==> config.mk <==
export PLATFORM = ihp-sg13g2
export DESIGN_NAME = stop_ctrl_multi_flat
export DESIGN_NICKNAME = d
export VERILOG_FILES = /design/src/rtl/stop_ctrl_multi_if.sv /design/src/rtl/stop_ctrl_multi.sv /design/src/flat_wrapper.sv
export SDC_FILE = /design/constraint.sdc
export NUM_CORES = 1
export LEC_CHECK = 0
export BUFFER_PORTS_ARGS = -buffer_cell sg13g2_buf_2
export CAP_MARGIN = 10
export CORE_MARGIN = 18
export CORE_UTILIZATION = 35
export CTS_BUF_LIST = sg13g2_buf_16
export CTS_CLUSTER_SIZE = 8
export DETAILED_ROUTE_END_ITERATION = 16
export HOLD_SLACK_MARGIN = 0.03
export PLACE_DENSITY = 0.53
export SLEW_MARGIN = 15
export SYNTH_ARGS = -nofsm -noshare
export SYNTH_HDL_FRONTEND = slang
export SYNTH_SLANG_ARGS = --single-unit
==> constraint.sdc <==
create_clock -name clk -period 1.6 [get_ports clk]
set_input_delay 0.16 -clock clk [delete_from_list [all_inputs] [get_ports clk]]
set_output_delay 0.16 -clock clk [all_outputs]
set_load 0.01 [all_outputs]
==> src/rtl/stop_ctrl_multi_if.sv <==
// Bus between the capture write-address logic / host and the stop controller.
// The hit-count port exists only when STOP_TRIG_COUNT_EN is defined.
interface stop_ctrl_multi_if #(
  parameter int ADDR_WIDTH    = 10,
  parameter int HOLDOFF_WIDTH = 16,
  parameter int NUM_TRIG      = 4
`ifdef STOP_TRIG_COUNT_EN
  , parameter int TRIG_CNT_WIDTH = 8
`endif
);
  logic [ADDR_WIDTH-1:0]    waddr;
  logic                     primed;
  logic [NUM_TRIG-1:0]      i_trigger;
  logic [NUM_TRIG-1:0]      i_trig_mask;
  logic [NUM_TRIG-1:0]      i_trig_edge;
  logic                     i_trig_all;
  logic [HOLDOFF_WIDTH-1:0] i_holdoff;
  logic                     i_rearm;
`ifdef STOP_TRIG_COUNT_EN
  logic [TRIG_CNT_WIDTH-1:0] i_trig_count;
`endif
  logic                     stopped;
  logic                     triggered;
  logic [ADDR_WIDTH-1:0]    trigger_addr;
  logic [1:0]               o_state;

  modport master (
    output waddr, primed, i_trigger, i_trig_mask, i_trig_edge, i_trig_all,
           i_holdoff, i_rearm,
`ifdef STOP_TRIG_COUNT_EN
           i_trig_count,
`endif
    input  stopped, triggered, trigger_addr, o_state
  );

  modport slave (
    input  waddr, primed, i_trigger, i_trig_mask, i_trig_edge, i_trig_all,
           i_holdoff, i_rearm,
`ifdef STOP_TRIG_COUNT_EN
           i_trig_count,
`endif
    output stopped, triggered, trigger_addr, o_state
  );
endinterface

==> src/rtl/stop_ctrl_multi.sv <==
// Capture-stop controller: multi-channel trigger qualify, holdoff, then freeze writes.
// Optional macro STOP_TRIG_COUNT_EN: require N qualified hits before triggering.
module stop_ctrl_lane (
  input  logic i_trig,
  input  logic i_prev,
  input  logic i_edge,
  input  logic i_mask,
  output logic o_hit
);
  assign o_hit = i_mask & (i_edge ? (i_trig & ~i_prev) : i_trig);
endmodule

module stop_ctrl_multi #(
  parameter int ADDR_WIDTH    = 10,
  parameter int HOLDOFF_WIDTH = 16,
  parameter int NUM_TRIG      = 4
`ifdef STOP_TRIG_COUNT_EN
  , parameter int TRIG_CNT_WIDTH = 8
`endif
) (
  input  logic              clk,
  input  logic              reset,
  stop_ctrl_multi_if.slave  bus
);
  typedef enum logic [1:0] {
    S_IDLE = 2'd0,
    S_WAIT = 2'd1,
    S_HOLD = 2'd2,
    S_STOP = 2'd3
  } state_t;

  state_t                   r_state, w_state_nxt;
  logic [NUM_TRIG-1:0]      r_prev, w_hit;
  logic [HOLDOFF_WIDTH-1:0] r_cnt, w_cnt_nxt, r_hold, w_hold_nxt;
  logic [ADDR_WIDTH-1:0]    r_taddr, w_taddr_nxt;
  logic                     r_stopped, w_stopped_nxt;
  logic                     r_trig, w_trig_nxt;
  logic                     w_any, w_all, w_qual, w_fire;

  genvar g;
  generate
    for (g = 0; g < NUM_TRIG; g++) begin : g_lane
      stop_ctrl_lane u_lane (
        .i_trig (bus.i_trigger[g]),
        .i_prev (r_prev[g]),
        .i_edge (bus.i_trig_edge[g]),
        .i_mask (bus.i_trig_mask[g]),
        .o_hit  (w_hit[g])
      );
    end
  endgenerate

  // w_hit is already masked; AND mode needs every enabled lane and a non-empty mask.
  assign w_any  = |w_hit;
  assign w_all  = (|bus.i_trig_mask) && (w_hit == bus.i_trig_mask);
  assign w_qual = bus.i_trig_all ? w_all : w_any;

`ifdef STOP_TRIG_COUNT_EN
  logic [TRIG_CNT_WIDTH-1:0] r_hcnt, w_hcnt_nxt, w_hcnt_inc, w_target;

  assign w_hcnt_inc = r_hcnt + 1'b1;
  assign w_target   = (bus.i_trig_count == '0) ? TRIG_CNT_WIDTH'(1) : bus.i_trig_count;
  assign w_fire     = w_qual && (w_hcnt_inc == w_target);

  always_comb begin
    w_hcnt_nxt = r_hcnt;
    if (bus.i_rearm)
      w_hcnt_nxt = '0;
    else if (r_state == S_IDLE && bus.primed)
      w_hcnt_nxt = '0;
    else if (r_state == S_WAIT && bus.primed && w_qual)
      w_hcnt_nxt = w_hcnt_inc;
  end

  always_ff @(posedge clk or negedge reset) begin
    if (!reset) r_hcnt <= '0;
    else        r_hcnt <= w_hcnt_nxt;
  end
`else
  assign w_fire = w_qual;
`endif

  always_comb begin
    w_state_nxt   = r_state;
    w_cnt_nxt     = r_cnt;
    w_hold_nxt    = r_hold;
    w_taddr_nxt   = r_taddr;
    w_stopped_nxt = r_stopped;
    w_trig_nxt    = r_trig;
    if (bus.i_rearm) begin
      w_state_nxt   = S_IDLE;
      w_cnt_nxt     = '0;
      w_stopped_nxt = 1'b0;
      w_trig_nxt    = 1'b0;
    end else begin
      case (r_state)
        S_IDLE: if (bus.primed) w_state_nxt = S_WAIT;
        S_WAIT: begin
          if (!bus.primed) begin
            w_state_nxt = S_IDLE;
          end else if (w_fire) begin
            w_state_nxt = S_HOLD;
            w_trig_nxt  = 1'b1;
            w_taddr_nxt = bus.waddr;
            w_cnt_nxt   = '0;
            w_hold_nxt  = bus.i_holdoff;
          end
        end
        // Equality against the latched value; counter never passes it, so no wrap.
        S_HOLD: begin
          if (r_cnt == r_hold) begin
            w_state_nxt   = S_STOP;
            w_stopped_nxt = 1'b1;
          end else begin
            w_cnt_nxt = r_cnt + 1'b1;
          end
        end
        S_STOP: ;
        default: w_state_nxt = S_IDLE;
      endcase
    end
  end

  always_ff @(posedge clk or negedge reset) begin
    if (!reset) begin
      r_state   <= S_IDLE;
      r_prev    <= '0;
      r_cnt     <= '0;
      r_hold    <= '0;
      r_taddr   <= '0;
      r_stopped <= 1'b0;
      r_trig    <= 1'b0;
    end else begin
      r_state   <= w_state_nxt;
      r_prev    <= bus.i_trigger;
      r_cnt     <= w_cnt_nxt;
      r_hold    <= w_hold_nxt;
      r_taddr   <= w_taddr_nxt;
      r_stopped <= w_stopped_nxt;
      r_trig    <= w_trig_nxt;
    end
  end

  assign bus.stopped      = r_stopped;
  assign bus.triggered    = r_trig;
  assign bus.trigger_addr = r_taddr;
  assign bus.o_state      = r_state;
endmodule

==> src/flat_wrapper.sv <==
// flat-port wrapper written by rule: the top's interface ports become plain ports
module stop_ctrl_multi_flat 
#(
  parameter int ADDR_WIDTH    = 10,
  parameter int HOLDOFF_WIDTH = 16,
  parameter int NUM_TRIG      = 4

)
  (clk, reset, bus_waddr, bus_primed, bus_i_trigger, bus_i_trig_mask, bus_i_trig_edge, bus_i_trig_all, bus_i_holdoff, bus_i_rearm, bus_stopped, bus_triggered, bus_trigger_addr, bus_o_state);
  stop_ctrl_multi_if #(.ADDR_WIDTH(ADDR_WIDTH), .HOLDOFF_WIDTH(HOLDOFF_WIDTH), .NUM_TRIG(NUM_TRIG)) bus_i ();
  input  logic clk;
  input  logic reset;
  input wire logic [$bits(bus_i.waddr)-1:0] bus_waddr;
  input wire logic [$bits(bus_i.primed)-1:0] bus_primed;
  input wire logic [$bits(bus_i.i_trigger)-1:0] bus_i_trigger;
  input wire logic [$bits(bus_i.i_trig_mask)-1:0] bus_i_trig_mask;
  input wire logic [$bits(bus_i.i_trig_edge)-1:0] bus_i_trig_edge;
  input wire logic [$bits(bus_i.i_trig_all)-1:0] bus_i_trig_all;
  input wire logic [$bits(bus_i.i_holdoff)-1:0] bus_i_holdoff;
  input wire logic [$bits(bus_i.i_rearm)-1:0] bus_i_rearm;
  output wire logic [$bits(bus_i.stopped)-1:0] bus_stopped;
  output wire logic [$bits(bus_i.triggered)-1:0] bus_triggered;
  output wire logic [$bits(bus_i.trigger_addr)-1:0] bus_trigger_addr;
  output wire logic [$bits(bus_i.o_state)-1:0] bus_o_state;
  assign bus_i.waddr = bus_waddr;
  assign bus_i.primed = bus_primed;
  assign bus_i.i_trigger = bus_i_trigger;
  assign bus_i.i_trig_mask = bus_i_trig_mask;
  assign bus_i.i_trig_edge = bus_i_trig_edge;
  assign bus_i.i_trig_all = bus_i_trig_all;
  assign bus_i.i_holdoff = bus_i_holdoff;
  assign bus_i.i_rearm = bus_i_rearm;
  assign bus_stopped = bus_i.stopped;
  assign bus_triggered = bus_i.triggered;
  assign bus_trigger_addr = bus_i.trigger_addr;
  assign bus_o_state = bus_i.o_state;
  stop_ctrl_multi #(.ADDR_WIDTH(ADDR_WIDTH), .HOLDOFF_WIDTH(HOLDOFF_WIDTH), .NUM_TRIG(NUM_TRIG)) u_core (.clk(clk), .reset(reset), .bus(bus_i));
endmodule
* Word level (Yosys, flattened, before mapping)
Cells that the tools add are included.
** Storage, ports and cells
- Input port bits :: 43
- Word-level logic and storage cells :: 70
- Output and inout bits :: 14
- Memory bits (writable) :: 0
- ROM bits :: 0
- Memories kept :: 0
- Latch bits :: 0
- Flip-flop bits (word level) :: 50
** Operators by class
- Shift operators :: 0
- Equal/unequal tests :: 10
- Add/subtract/negate cells :: 1
- Bitwise logic cells :: 13
- Divide/modulo/power cells :: 0
- Order comparisons :: 0
- Reductions and logical operators :: 16
- Multipliers :: 0
- Mux-type cells :: 23
** Operators by type and width (count)
- $mux 16 :: 4
- $pmux 16 s2 :: 1
- $add 16x1->16 const B :: 1
- $eq 16x16->1 :: 1
- $mux 1 :: 12
- $reduce_and 4->1 :: 3
- $mux 2 :: 5
- $reduce_bool 2->1 :: 5
- $ne 3x3->1 const B :: 3
- $and 1x1->1 :: 8
- $reduce_or 4->1 :: 2
- $ne 3x2->1 const B :: 2
- $pmux 2 s3 :: 1
- $not 1->1 :: 5
- $eq 4x4->1 :: 1
- $ne 4x3->1 const B :: 1
- $reduce_bool 4->1 :: 1
- $reduce_and 3->1 :: 1
- $reduce_bool 3->1 :: 1
- $eq 2x1->1 const B :: 1
- $eq 2x2->1 const B :: 1
- $logic_not 2->1 :: 1
- $reduce_and 2->1 :: 1
- $logic_and 1x1->1 :: 1

* Depth between registers and ports, before layout
Gate-level depths: netlist of run 1.
- Depth after elaboration :: 11
- Gate-level depth with buffers :: 8
- Gate-level depth less buffers :: 6

* Hierarchy
From an unflattened synthesis of run 1, not the netlist that was laid out.
** Second synthesis, totals
- Cells, all modules :: 227
- Area total of the unflattened synthesis :: 4523.3 µm²
** Modules (own cells, without submodules)
- stop_ctrl_multi :: cells each 219, area each 4421.7 µm², instances 1
- stop_ctrl_lane :: cells each 2, area each 25.4 µm², instances 4

* Least setup slack after synthesis of run 1
No wires, ideal clock.
- Kind :: input port to flip-flop
- Start :: input bus_i_trigger[3]
- End :: register u_core.r_taddr[0] (netlist: u_core.bus.trigger_addr[0])
- Setup time :: 118 ps
- Path slack :: 334 ps
- Arrival time :: 1148 ps
- Stages :: 8
- Data required time :: 1482 ps
- Path through :: and2_1 > a22oi_1 > or3_1 > a221oi_1 > nand2_2 > buf_8 > buf_16 > mux2_1
** On the way
- Word-level cells in the longest chain between the ends :: 7
** RTL lines
- start, declared :: RTL line flat_wrapper.sv:15 : input wire logic [$bits(bus_i.i_trigger)-1:0] bus_i_trigger;
- $and 1x1->1 :: RTL line stop_ctrl_multi.sv:10 : assign o_hit = i_mask & (i_edge ? (i_trig & ~i_prev) : i_trig);
- $mux 1 * :: RTL line stop_ctrl_multi.sv:10
- $and 1x1->1 * :: RTL line stop_ctrl_multi.sv:10
- $eq 4x4->1 :: RTL line stop_ctrl_multi.sv:55 : assign w_all = (|bus.i_trig_mask) && (w_hit == bus.i_trig_mask);
- $logic_and 1x1->1 :: RTL line stop_ctrl_multi.sv:55
- $mux 1 * :: RTL line stop_ctrl_multi.sv:56 : assign w_qual = bus.i_trig_all ? w_all : w_any;
- $reduce_and 4->1 (no line) *
- end signal, assigned :: RTL line stop_ctrl_multi.sv:138 : r_taddr <= w_taddr_nxt;
- end, declared :: RTL line stop_ctrl_multi.sv:35 : logic [ADDR_WIDTH-1:0] r_taddr, w_taddr_nxt;
Every way passes the cells marked *; elsewhere a longest branch is shown, timed or not.
A chain may end at the register's enable or synchronous reset.

* Worst setup path after layout of run 1
- Start :: register u_core.r_cnt[9]
- End :: register u_core.r_cnt[15]
** On the way
- Word-level cells in the longest chain between the ends :: 4
** RTL lines
- start, declared :: RTL line stop_ctrl_multi.sv:34 : logic [HOLDOFF_WIDTH-1:0] r_cnt, w_cnt_nxt, r_hold, w_hold_nxt;
- start signal, assigned :: RTL line stop_ctrl_multi.sv:136 : r_cnt <= w_cnt_nxt;
- $add 16x1->16 :: RTL line stop_ctrl_multi.sv:115 : w_cnt_nxt = r_cnt + 1'b1;
- $mux 16 :: RTL line stop_ctrl_multi.sv:111 : if (r_cnt == r_hold) begin
- $pmux 16 s2 :: RTL line stop_ctrl_multi.sv:96 : case (r_state)
- $mux 16 :: RTL line stop_ctrl_multi.sv:90 : if (bus.i_rearm) begin
Parallel ways exist; a longest one is shown, timed or not. The select of a mux whose other input is x is not followed.

==> results of run 1 <==
-- layer usage --
layer | global-route usage | vias to the layer above | wire [um]
Metal1 | - | 1043 | -
Metal2 | 0.118 | 809 | 4050
Metal3 | 0.0935 | 16 | 4160
Metal4 | 0 | 0 | 42
Metal5 | 0 | - | 0
-- registers in the layout (all words and copies together), names as in the netlist --
| name | flops |
|---|---|
| u_core.bus.o_state | 2 |
| u_core.bus.stopped | 1 |
| u_core.bus.trigger_addr | 10 |
| u_core.bus.triggered | 1 |
| u_core.r_cnt | 16 |
| u_core.r_hold | 16 |
| u_core.r_prev | 4 |
-- cells in the mapped netlist --
library cell	n	area, um2
dfrbpq_1	50	2450
mux2_1	26	472
nand2_1	20	145
nor2_1	19	138
xnor2_1	19	276
inv_1	17	92.5
o21ai_1	15	136
a21oi_1	10	90.7
nand4_1	7	76.2
nor4_1	7	76.2
mux2_2	6	120
nand3_1	6	54.4
and2_1	5	45.4
buf_1	4	29.0
nor3_1	4	36.3
a22oi_1	3	32.5
nand2b_1	3	27.2
or2_1	3	27.2
a221oi_1	2	29.0
buf_16	2	90.7
or2_2	2	21.8
or3_1	2	25.4
a21o_1	1	12.7
and3_1	1	12.7
buf_2	1	9.07
buf_8	1	23.6
nand2_2	1	10.9
nand3b_1	1	12.7
nor4_2	1	21.8
or4_1	1	14.5
xor2_1	1	14.5
-- critical path: stages, from the launching register on --
cell and delay [ns]:
dfrbpq_1 0.25, nand4_1 0.20, nor4_1 0.28, nand2_1 0.15
nor4_1 0.21, xnor2_1 0.14, nor2_1 0.05
-- logic make-up after synthesis --
group / after synthesis / synth area share
simple gates: 83 / 0.161
flops: 50 / 0.530
mux: 32 / 0.128
compound gates: 31 / 0.0651
buf+inv: 25 / 0.0530
xor+xnor: 20 / 0.0628
-- worst max-delay path by stage --
| stage | slack (ns) | cells past startpoint | end |
|---|---|---|---|
| detailed placement | 0.18 | 9 | u_core.bus.trigger_addr[3]$_DFFE_PN0P_ |
| global placement | 0.21 | 7 | u_core.r_cnt[6]$_DFFE_PN0P_ |
| finish | 0.20 | 6 | u_core.r_cnt[15]$_DFFE_PN0P_ |
| floorplan | 0.33 | 8 | u_core.bus.trigger_addr[0]$_DFFE_PN0P_ |
| CTS | 0.20 | 7 | u_core.r_cnt[6]$_DFFE_PN0P_ |
| global route | 0.07 | 7 | u_core.r_cnt[6]$_DFFE_PN0P_ |
-- placed cells by master, fill, tap and decap left out, types with 9 or more instances in the layout --
| cell type | netlist | routed |
|---|---|---|
| mux2_1 | 26 | 26 |
| inv_1 | 17 | 23 |
| a21oi_1 | 10 | 10 |
| buf_16 | 2 | 9 |
| o21ai_1 | 15 | 15 |
| dfrbpq_1 | 50 | 50 |
| xnor2_1 | 19 | 19 |
| buf_2 | 1 | 59 |
| nand2_1 | 20 | 20 |
| buf_1 | 4 | 18 |
| nor2_1 | 19 | 19 |
-- cell type report --
class,instances,area share
inverters,17,0.0165
repair buffers,78,0.123
clock inverters,6,0.00583
multi-input cells,166,0.344
flip-flops and latches,50,0.437
clock buffers,9,0.0729
-- report_power, final --
| group | switching, mW | internal [mW] |
|---|---|---|
| logic | 0.165 | 0.250 |
| clock network | 0.379 | 0.828 |
| registers | 0.0909 | 1.99 |
-- per-stage QoR --
step | cells | worst slack (ns) | cell area [um2] | hold slack, ns
after global routing | 326 | 0.0664 | 5600 | 0.0792
after global placement | 311 | 0.212 | 5160 | 0.258
after floorplan | 241 | 0.334 | 4620 | 0.192
after CTS | 326 | 0.202 | 5600 | 0.0813
after detailed placement | 311 | 0.177 | 5160 | 0.260
final | 326 | 0.201 | 5600 | 0.0926
==> out/results.ini, run 1 <==
[status]
status=finished, final reports clean

[clocking]
clk_pin_slew_ns=0.02
tritoncts=done
numCtsBuffers=9
clk_latency_ns=0.16
cts_resized=0
cts.sinks=50
cts_setup_buffers=0
clockRootBuffer=buf_16
htreeDepth=3
hold_buffers=0
clockBufferDepth=2

[sta]
drv_slew=0
slew_headroom=0.889
worst_slew_pin_slew_ns=0.279
finalSetupTns_ns=0
finalCritPeriodShare=0.874
grt_setup_unrepaired=false
finalCriticalPeriod_ns=1.40
fmax_mhz=715
drv_fanout=0
hold_viol=0
finalSetupViolations=0
worst_clock_skew_ns=0.00260

[synth]
ys_seq_elements=50
synth_cell_types=31
seq_area_frac_synth=0.530
syn_area_mm2=0.00462
ys.warnings.count=1
netlist_instances=241
avgSynthCellArea_um2=19.2
syn_nets=284

[cells_and_area]
fin_util=0.432
areaGrowthSynthToFinish_pct=21.2
fill_cells=801
seq_area_mm2=0.00245
drive_gt1_frac=0.242
num_antenna_cells=0
num-nets-final=365
multi_input_area_mm2=0.00193

[setup_path]
r2r-start=u_core.r_cnt[9]$_DFFE_PN0P_
worstRegToRegCells=6
arrival_ns=1.44
end_kind=flop
crit_fanout=5
required_ns=1.65
ff2ff_setup_slack_ns=0.20
crit_path_start=u_core.r_cnt[9]$_DFFE_PN0P_
path_class=flop to flop
worstSetupStartpointType=flop
rr_endpoint=u_core.r_cnt[15]$_DFFE_PN0P_

[hold_path]
holdPathStages=1
hold_class=input port to flop
worstHoldStart=bus_i_trigger[1]
hold_end=u_core.r_prev[1]$_DFF_PN0_

[placed_design]
place_congestion=0.527
io_buffers=56
hpwlAfterDp_um=6570

[power_and_ir_drop]
peakVddDrop_mv=7.58
pwr_density_cell_mw_per_mm2=662
finalPower_mw=3.71
p_leak_nw=490

[detailed_routing]
wl_per_cell_um=25.3
wl_um=8240
drt_iter0_markers=71
route.detailed.drc=0
ant_nets=0
drt_first_pass_iters=6
vias_per_cell=5.73
via_count=1868

[global_routing]
grt_usage=0.0524
grt_pass1_wl_um=13000
grt_max_degree=9
gr-total-overflow=0
antenna_found_initial=0
grt_pass1_vias=2031

[run]
cap_viol_max_count=0

[floorplan]
die_area_mm2=0.0228
ios=57
die_w_um=151
core_area_mm2=0.0130
core.rowCount=30
die_h_um=151
tap_cells=0
initial_core_util=0.357

Power figures use the tool's default switching activity.
==> run 2, diff against run 1 <==
--- a/config.mk
+++ b/config.mk
@@ -18,3 +18,4 @@
 export SYNTH_ARGS = -nofsm -noshare
 export SYNTH_HDL_FRONTEND = slang
 export SYNTH_SLANG_ARGS = --single-unit
+export TNS_END_PERCENT = 100
==> constraint.sdc (replaced) <==
create_clock -name clk -period 1.5 [get_ports clk]
set_input_delay 0.15 -clock clk [delete_from_list [all_inputs] [get_ports clk]]
set_output_delay 0.15 -clock clk [all_outputs]
set_load 0.01 [all_outputs]
==> run 2 against run 1 <==
Critical path depth up 2. Clock power up 7%. Worst setup slack worse by 0.040 ns. Count of clock-buffer cells in the layout unchanged. Combinational power up 7.2%. Sequential share of layout area down 0.41 points. First-iteration DRC count up 28%. Design area up 0.94%. Utilization up 0.41 points. Largest power group unchanged. Highest routed layer unchanged.
==> out/results.ini, run 2 (synthesis results as in run 1) <==
[sta]
hold_viol=0  ; unchanged
finalCritPeriodShare=0.893  ; +0.0183
drv_slew=0  ; unchanged
worst_slew_pin_slew_ns=0.242  ; -0.0372 ns
drv_fanout=0  ; unchanged
finalCriticalPeriod_ns=1.34  ; -0.0599 ns
hold_ws_ns=0.0808  ; -0.0118 ns
slew_headroom=0.904  ; +0.0148
setup_slack_ns=0.161  ; -0.0401 ns
worst_clock_skew_ns=0.00261  ; +0.0000100 ns
fmax_mhz=747  ; +4.5%
finalSetupViolations=0  ; unchanged

[cells_and_area]
drive_gt1_frac=0.258  ; +0.0160
multi_input_area_mm2=0.00194  ; +0.56%
final_area_mm2=0.00565  ; +0.94%
seq_area_mm2=0.00245  ; unchanged
most-common-layout-cells=62 x buf_2, 50 x dfrbpq_1, 26 x mux2_1, 23 x inv_1, 20 x nand2_1
num-nets-final=368  ; +0.82%
fill_cells=802  ; +0.12%
num_antenna_cells=0  ; unchanged
areaGrowthSynthToFinish_pct=22.3
fin_util=0.436  ; +0.00406
mostFrequentLayoutCell=buf_2

[setup_path]
worstSetupStartpointType=flop
crit_fanout=8  ; +3
path_class=flop to flop
ff2ff_setup_slack_ns=0.16  ; -0.04 ns
arrival_ns=1.39  ; -0.05 ns
required_ns=1.55  ; -0.10 ns
end_kind=flop

[floorplan]
core.rowCount=30  ; unchanged
core_area_mm2=0.0130  ; unchanged
tap_cells=0  ; unchanged
initial_core_util=0.357  ; unchanged
die_h_um=151  ; unchanged
die_w_um=151  ; unchanged
ios=57  ; unchanged
die_area_mm2=0.0228  ; unchanged

[status]
status=finished, final reports clean

[detailed_routing]
drt_iter0_markers=91  ; +28%
wl_per_cell_um=25.2  ; -0.46%
vias_per_cell=5.83  ; +1.7%
route.detailed.drc=0  ; unchanged
drt_first_pass_iters=4  ; -2
ant_nets=0  ; unchanged
metal2_length_um=4010  ; -0.79%
wl_metal3_um=4210  ; +1.4%
via_count=1917  ; +2.6%
wl_um=8280  ; +0.46%
dr_wl_metal4_um=53  ; +26%
top_layer=Metal4

[power_and_ir_drop]
pwr_density_cell_mw_per_mm2=700  ; +5.8%
finalPower_mw=3.96  ; +6.8%
peakVddDrop_mv=6.60  ; -13%
p_leak_nw=484  ; -1.2%

[hold_path]
hold_class=input port to flop

[run]
cap_viol_max_count=0  ; unchanged

[placed_design]
pre_cts_slack_ns=0.0624  ; -0.114 ns
place_congestion=0.523  ; -0.82%
hpwlAfterDp_um=6630  ; +0.83%
dpl_cell_area_mm2=0.00519  ; +0.63%
io_buffers=56  ; unchanged

[clocking]
clockRootBuffer=buf_16
tritoncts=done
hold_buffers=0  ; unchanged
htreeDepth=3  ; unchanged
clk_latency_ns=0.16  ; about the same
clk_pin_slew_ns=0.03  ; about the same
clockBufferDepth=2  ; unchanged
cts.sinks=50  ; unchanged
numCtsBuffers=9  ; unchanged

[global_routing]
grt_usage=0.0525  ; +0.000134
grt_pass1_wl_um=13100  ; +0.94%
antenna_found_initial=0  ; unchanged
gr-total-overflow=0  ; unchanged
grt_pass1_vias=2065  ; +1.7%
grt_max_degree=9  ; unchanged

[run 2: cell types whose count changed in the layout (fill, tap and decap cells not counted), sizes merged]
cell / change
buf: +3
[run 2: power breakdown]
group	switching, mW	total (mW)	internal [mW]
Sequential	0.0966	2.22	2.13
Combinational	0.176	0.444	0.268
Clock	0.406	1.29	0.884
Total	0.679	3.96	3.28
[run 2: per-layer routing]
layer | global-route usage | up-vias
Metal3 | 0.0954 | 12
Metal2 | 0.117 | 862
Metal5 | 0 | -
Metal4 | 0 | 0
Metal1 | - | 1043
[run 2: worst paths after layout]
path	from	to	cells past startpoint
setup reg to reg	u_core.r_cnt[7]$_DFFE_PN0P_	u_core.r_cnt[7]$_DFFE_PN0P_	8
hold reg to reg	u_core.bus.stopped$_DFFE_PN0P_	u_core.bus.stopped$_DFFE_PN0P_	2
min in group asynchronous	reset	u_core.bus.trigger_addr[7]$_DFFE_PN0P_	1
max in group asynchronous	reset	u_core.r_cnt[14]$_DFFE_PN0P_	3
setup / recovery	u_core.r_cnt[7]$_DFFE_PN0P_	u_core.r_cnt[7]$_DFFE_PN0P_	8
hold / removal	bus_i_trigger[3]	u_core.r_prev[3]$_DFF_PN0_	1
[run 2: per-stage QoR]
stage / setup TNS [ns] / instances
after floorplan: 0 / 241
after global placement: 0 / 313
after detailed placement: 0 / 313
after CTS: 0 / 328
after global routing: -0.00978 / 329
final: 0 / 329
[run 2: timing repair]
item                       CTS  global route
gates resized for setup      0             1
setup buffers                0             1
setup endpoints to repair    0             8
[run 2: cell type report]
| type | count | share of cell area |
|---|---|---|
| multi-input cells | 166 | 0.343 |
| repair buffers | 81 | 0.129 |
| flip-flops and latches | 50 | 0.433 |
| inverters | 17 | 0.0164 |
| clock buffers | 9 | 0.0722 |
| clock inverters | 6 | 0.00578 |
[run 2: critical path, stage by stage (launching register included)]
cell	delay [ns]
dfrbpq_1	0.25
xnor2_1	0.13
nand4_1	0.17
nor4_2	0.15
buf_2	0.14
buf_2	0.13
buf_1	0.10
nor4_1	0.05
a21o_1	0.11
==> run 3, diff against run 2 <==
--- a/config.mk
+++ b/config.mk
@@ -5,6 +5,7 @@
 export SDC_FILE = /design/constraint.sdc
 export NUM_CORES = 1
 export LEC_CHECK = 0
+export ABC_AREA = 1
 export BUFFER_PORTS_ARGS = -buffer_cell sg13g2_buf_2
 export CAP_MARGIN = 10
 export CORE_MARGIN = 18
@@ -13,7 +14,7 @@
 export CTS_CLUSTER_SIZE = 8
 export DETAILED_ROUTE_END_ITERATION = 16
 export HOLD_SLACK_MARGIN = 0.03
-export PLACE_DENSITY = 0.53
+export PLACE_DENSITY = 0.54
 export SLEW_MARGIN = 15
 export SYNTH_ARGS = -nofsm -noshare
 export SYNTH_HDL_FRONTEND = slang
==> run 3 against run 2 <==
Flip-flop and latch count unchanged. Sequential share of layout area grew 0.75 points. Synthesized cell count grew 6.2%. Power is 0.32% lower. Sequential power shrank 5%. Utilization rose by 1.5 points.
==> out/results.ini, run 3 <==
[setup_path]
required_ns=1.54  ; about the same
worstSetupStartpointType=flop
end_kind=flop
path_class=flop to flop
arrival_ns=1.37  ; -0.02 ns
crit_fanout=4  ; -4

[synth]
seq_area_frac_synth=0.551  ; +0.0212
netlist_instances=256  ; +6.2%
synth-main-ff-cell=dfrbpq_1
synthTopCellsByArea=dfrbpq_1 55%, mux2_1 10%, nand2_1 6.7%, xnor2_1 4.6%, inv_1 3.7%
syn_area_mm2=0.00445  ; -3.8%
ys.warnings.count=1  ; unchanged
synth_top_area_frac=0.551  ; +0.0212
synth_top_cell_by_area=dfrbpq_1
ys_seq_elements=50  ; unchanged
avgSynthCellArea_um2=17.4  ; -9.5%
syn_nets=299  ; +5.3%
synth_cell_types=22  ; -29%
yosysMostFrequentCell=dfrbpq_1
synthTopCellsByCount=50 x dfrbpq_1, 41 x nand2_1, 30 x inv_1

[power_and_ir_drop]
finalPower_mw=3.94  ; -0.32%
switchingPower_mw=0.742  ; +9.3%
seqPwrFrac=0.536  ; -0.026
p_int_mw=3.20  ; -2.3%
peakVddDrop_mv=5.38  ; -19%
comb_power_share=0.137  ; +0.025
swShare=0.188  ; +0.0165
clkPwrFrac=0.327  ; about the same
p_leak_nw=449  ; -7.4%
pwr_density_cell_mw_per_mm2=710  ; +1.4%

[detailed_routing]
dr_wl_metal4_um=7  ; -87%
wl_per_cell_um=23.3  ; -7.2%
via_count=1869  ; -2.5%
vias_per_cell=5.40  ; -7.3%
wl_metal3_um=3490  ; -17%
ant_nets=0  ; unchanged
drt_first_pass_iters=4  ; unchanged
route.detailed.drc=0  ; unchanged
metal2_length_um=4580  ; +14%
drt_iter0_markers=103  ; +13%
wl_um=8080  ; -2.5%

[cells_and_area]
fin_util=0.451  ; +0.0150
num_antenna_cells=0  ; unchanged
most-common-layout-cells=60 x buf_2, 50 x dfrbpq_1, 41 x nand2_1, 36 x inv_1, 25 x mux2_1
drive_gt1_frac=0.228  ; -0.0300
multi_input_area_mm2=0.00180  ; -7.3%
num-nets-final=385  ; +4.6%
mostFrequentLayoutCell=buf_2
areaGrowthSynthToFinish_pct=25.0
fill_cells=766  ; -4.5%
seq_area_mm2=0.00245  ; unchanged

[sta]
finalSetupTns_ns=0  ; unchanged
grt_setup_unrepaired=false
fmax_mhz=755  ; +1.1%
finalSetupViolations=0  ; unchanged
finalCriticalPeriod_ns=1.32  ; -0.0145 ns
slew_headroom=0.909  ; +0.00588
hold_viol=0  ; unchanged
drv_slew=0  ; unchanged
drv_fanout=0  ; unchanged
worst_slew_pin_slew_ns=0.227  ; -0.0148 ns
finalCritPeriodShare=0.883  ; -0.00970
worst_clock_skew_ns=0.00105  ; -0.00155 ns

[global_routing]
grt_max_degree=9  ; unchanged
antenna_found_initial=0  ; unchanged
grt_pass1_vias=2096  ; +1.5%
grt_usage=0.0537  ; +0.00118
gr-total-overflow=0  ; unchanged
grt_pass1_wl_um=12900  ; -1.5%

[status]
status=finished, final reports clean

[floorplan]
core_area_mm2=0.0123  ; -5.0%
ios=57  ; unchanged
die_area_mm2=0.0221  ; -2.9%
die_h_um=149  ; -1.5%
tap_cells=0  ; unchanged
die_w_um=149  ; -1.5%
initial_core_util=0.361  ; +0.00417
core.rowCount=29  ; -3.3%

[clocking]
cts_resized=0  ; unchanged
tritoncts=done
cts.sinks=50  ; unchanged
clk_pin_slew_ns=0.02  ; about the same
numCtsBuffers=9  ; unchanged
cts_setup_buffers=0  ; unchanged
clk_latency_ns=0.16  ; about the same
htreeDepth=3  ; unchanged
clockRootBuffer=buf_16
clockBufferDepth=2  ; unchanged
hold_buffers=0  ; unchanged

[placed_design]
io_buffers=56  ; unchanged
hpwlAfterDp_um=6440  ; -2.8%
place_congestion=0.455  ; -13%

[run]
cap_viol_max_count=0  ; unchanged

[hold_path]
hold_class=input port to flop

==> run 3: layout make-up <==
| cell class | instances | area share |
|---|---|---|
| sequential | 50 | 0.441 |
| clock buffer | 9 | 0.0735 |
| multi-input combinational | 172 | 0.324 |
| timing repair buffer | 79 | 0.127 |
| clock inverter | 6 | 0.00588 |
| inverter | 30 | 0.0294 |
==> run 3: per-stage QoR <==
stage	hold slack, ns	setup slack (ns)	cells	instance area [um2]
floorplan	0.182	0.198	256	4450
global placement	0.249	0.140	330	5110
detailed placement	0.248	0.139	330	5110
CTS	0.0687	0.167	345	5550
global route	0.0609	0.00967	346	5560
finish	0.0822	0.176	346	5560
==> run 3: final timing paths <==
kind | start | end | slack, ns | depth (start not counted)
setup / recovery | u_core.r_cnt[0]$_DFFE_PN0P_ | u_core.r_cnt[15]$_DFFE_PN0P_ | 0.18 | 10
hold / removal | bus_i_trigger[1] | u_core.r_prev[1]$_DFF_PN0_ | 0.08 | 1
setup reg to reg | u_core.r_cnt[0]$_DFFE_PN0P_ | u_core.r_cnt[15]$_DFFE_PN0P_ | 0.18 | 10
hold reg to reg | u_core.bus.triggered$_DFFE_PN0P_ | u_core.bus.triggered$_DFFE_PN0P_ | 0.29 | 2
max in group asynchronous | reset | u_core.bus.trigger_addr[4]$_DFFE_PN0P_ | 0.88 | 3
min in group asynchronous | reset | u_core.r_cnt[0]$_DFFE_PN0P_ | 0.21 | 1
==> run 3: kinds of logic (layout without fill, tap and decap cells) <==
| kind of cell | after synthesis | in the layout | synth area share |
|---|---|---|---|
| AOI/OAI and AO/OA | 28 | 28 | 0.0592 |
| xor gates and xnor gates | 14 | 14 | 0.0457 |
| buffers and inverters | 34 | 124 | 0.0445 |
| DFF | 50 | 50 | 0.551 |
| muxes | 25 | 25 | 0.102 |
| and+or+nand+nor | 105 | 105 | 0.198 |
==> run 3: power by group through the flow <==
stage	logic, mW	registers [mW]	clock network, mW
final	0.542	2.11	1.29
after global routing	0.615	2.13	1.37
after CTS	0.552	2.12	1.31
after detailed placement	0.546	2.13	0
after global placement	0.547	2.13	0
after floorplan	0.318	2.13	0
==> run 3: worst max-delay path, stage by stage (launching register included) <==
cell,delay (ns)
dfrbpq_1,0.21
nand2_2,0.06
nor2_2,0.07
nand4_1,0.14
nor3_2,0.12
nand4_1,0.11
buf_1,0.13
nor3_2,0.13
nand3_1,0.09
nand2_1,0.05
nor2b_2,0.10
==> run 3: per-layer routing <==
metal | vias up | global-route usage | share of wire
Metal5 | - | 0 | 0
Metal2 | 810 | 0.136 | 0.57
Metal4 | 0 | 0 | 0.00087
Metal3 | 4 | 0.0846 | 0.43
Metal1 | 1055 | - | -
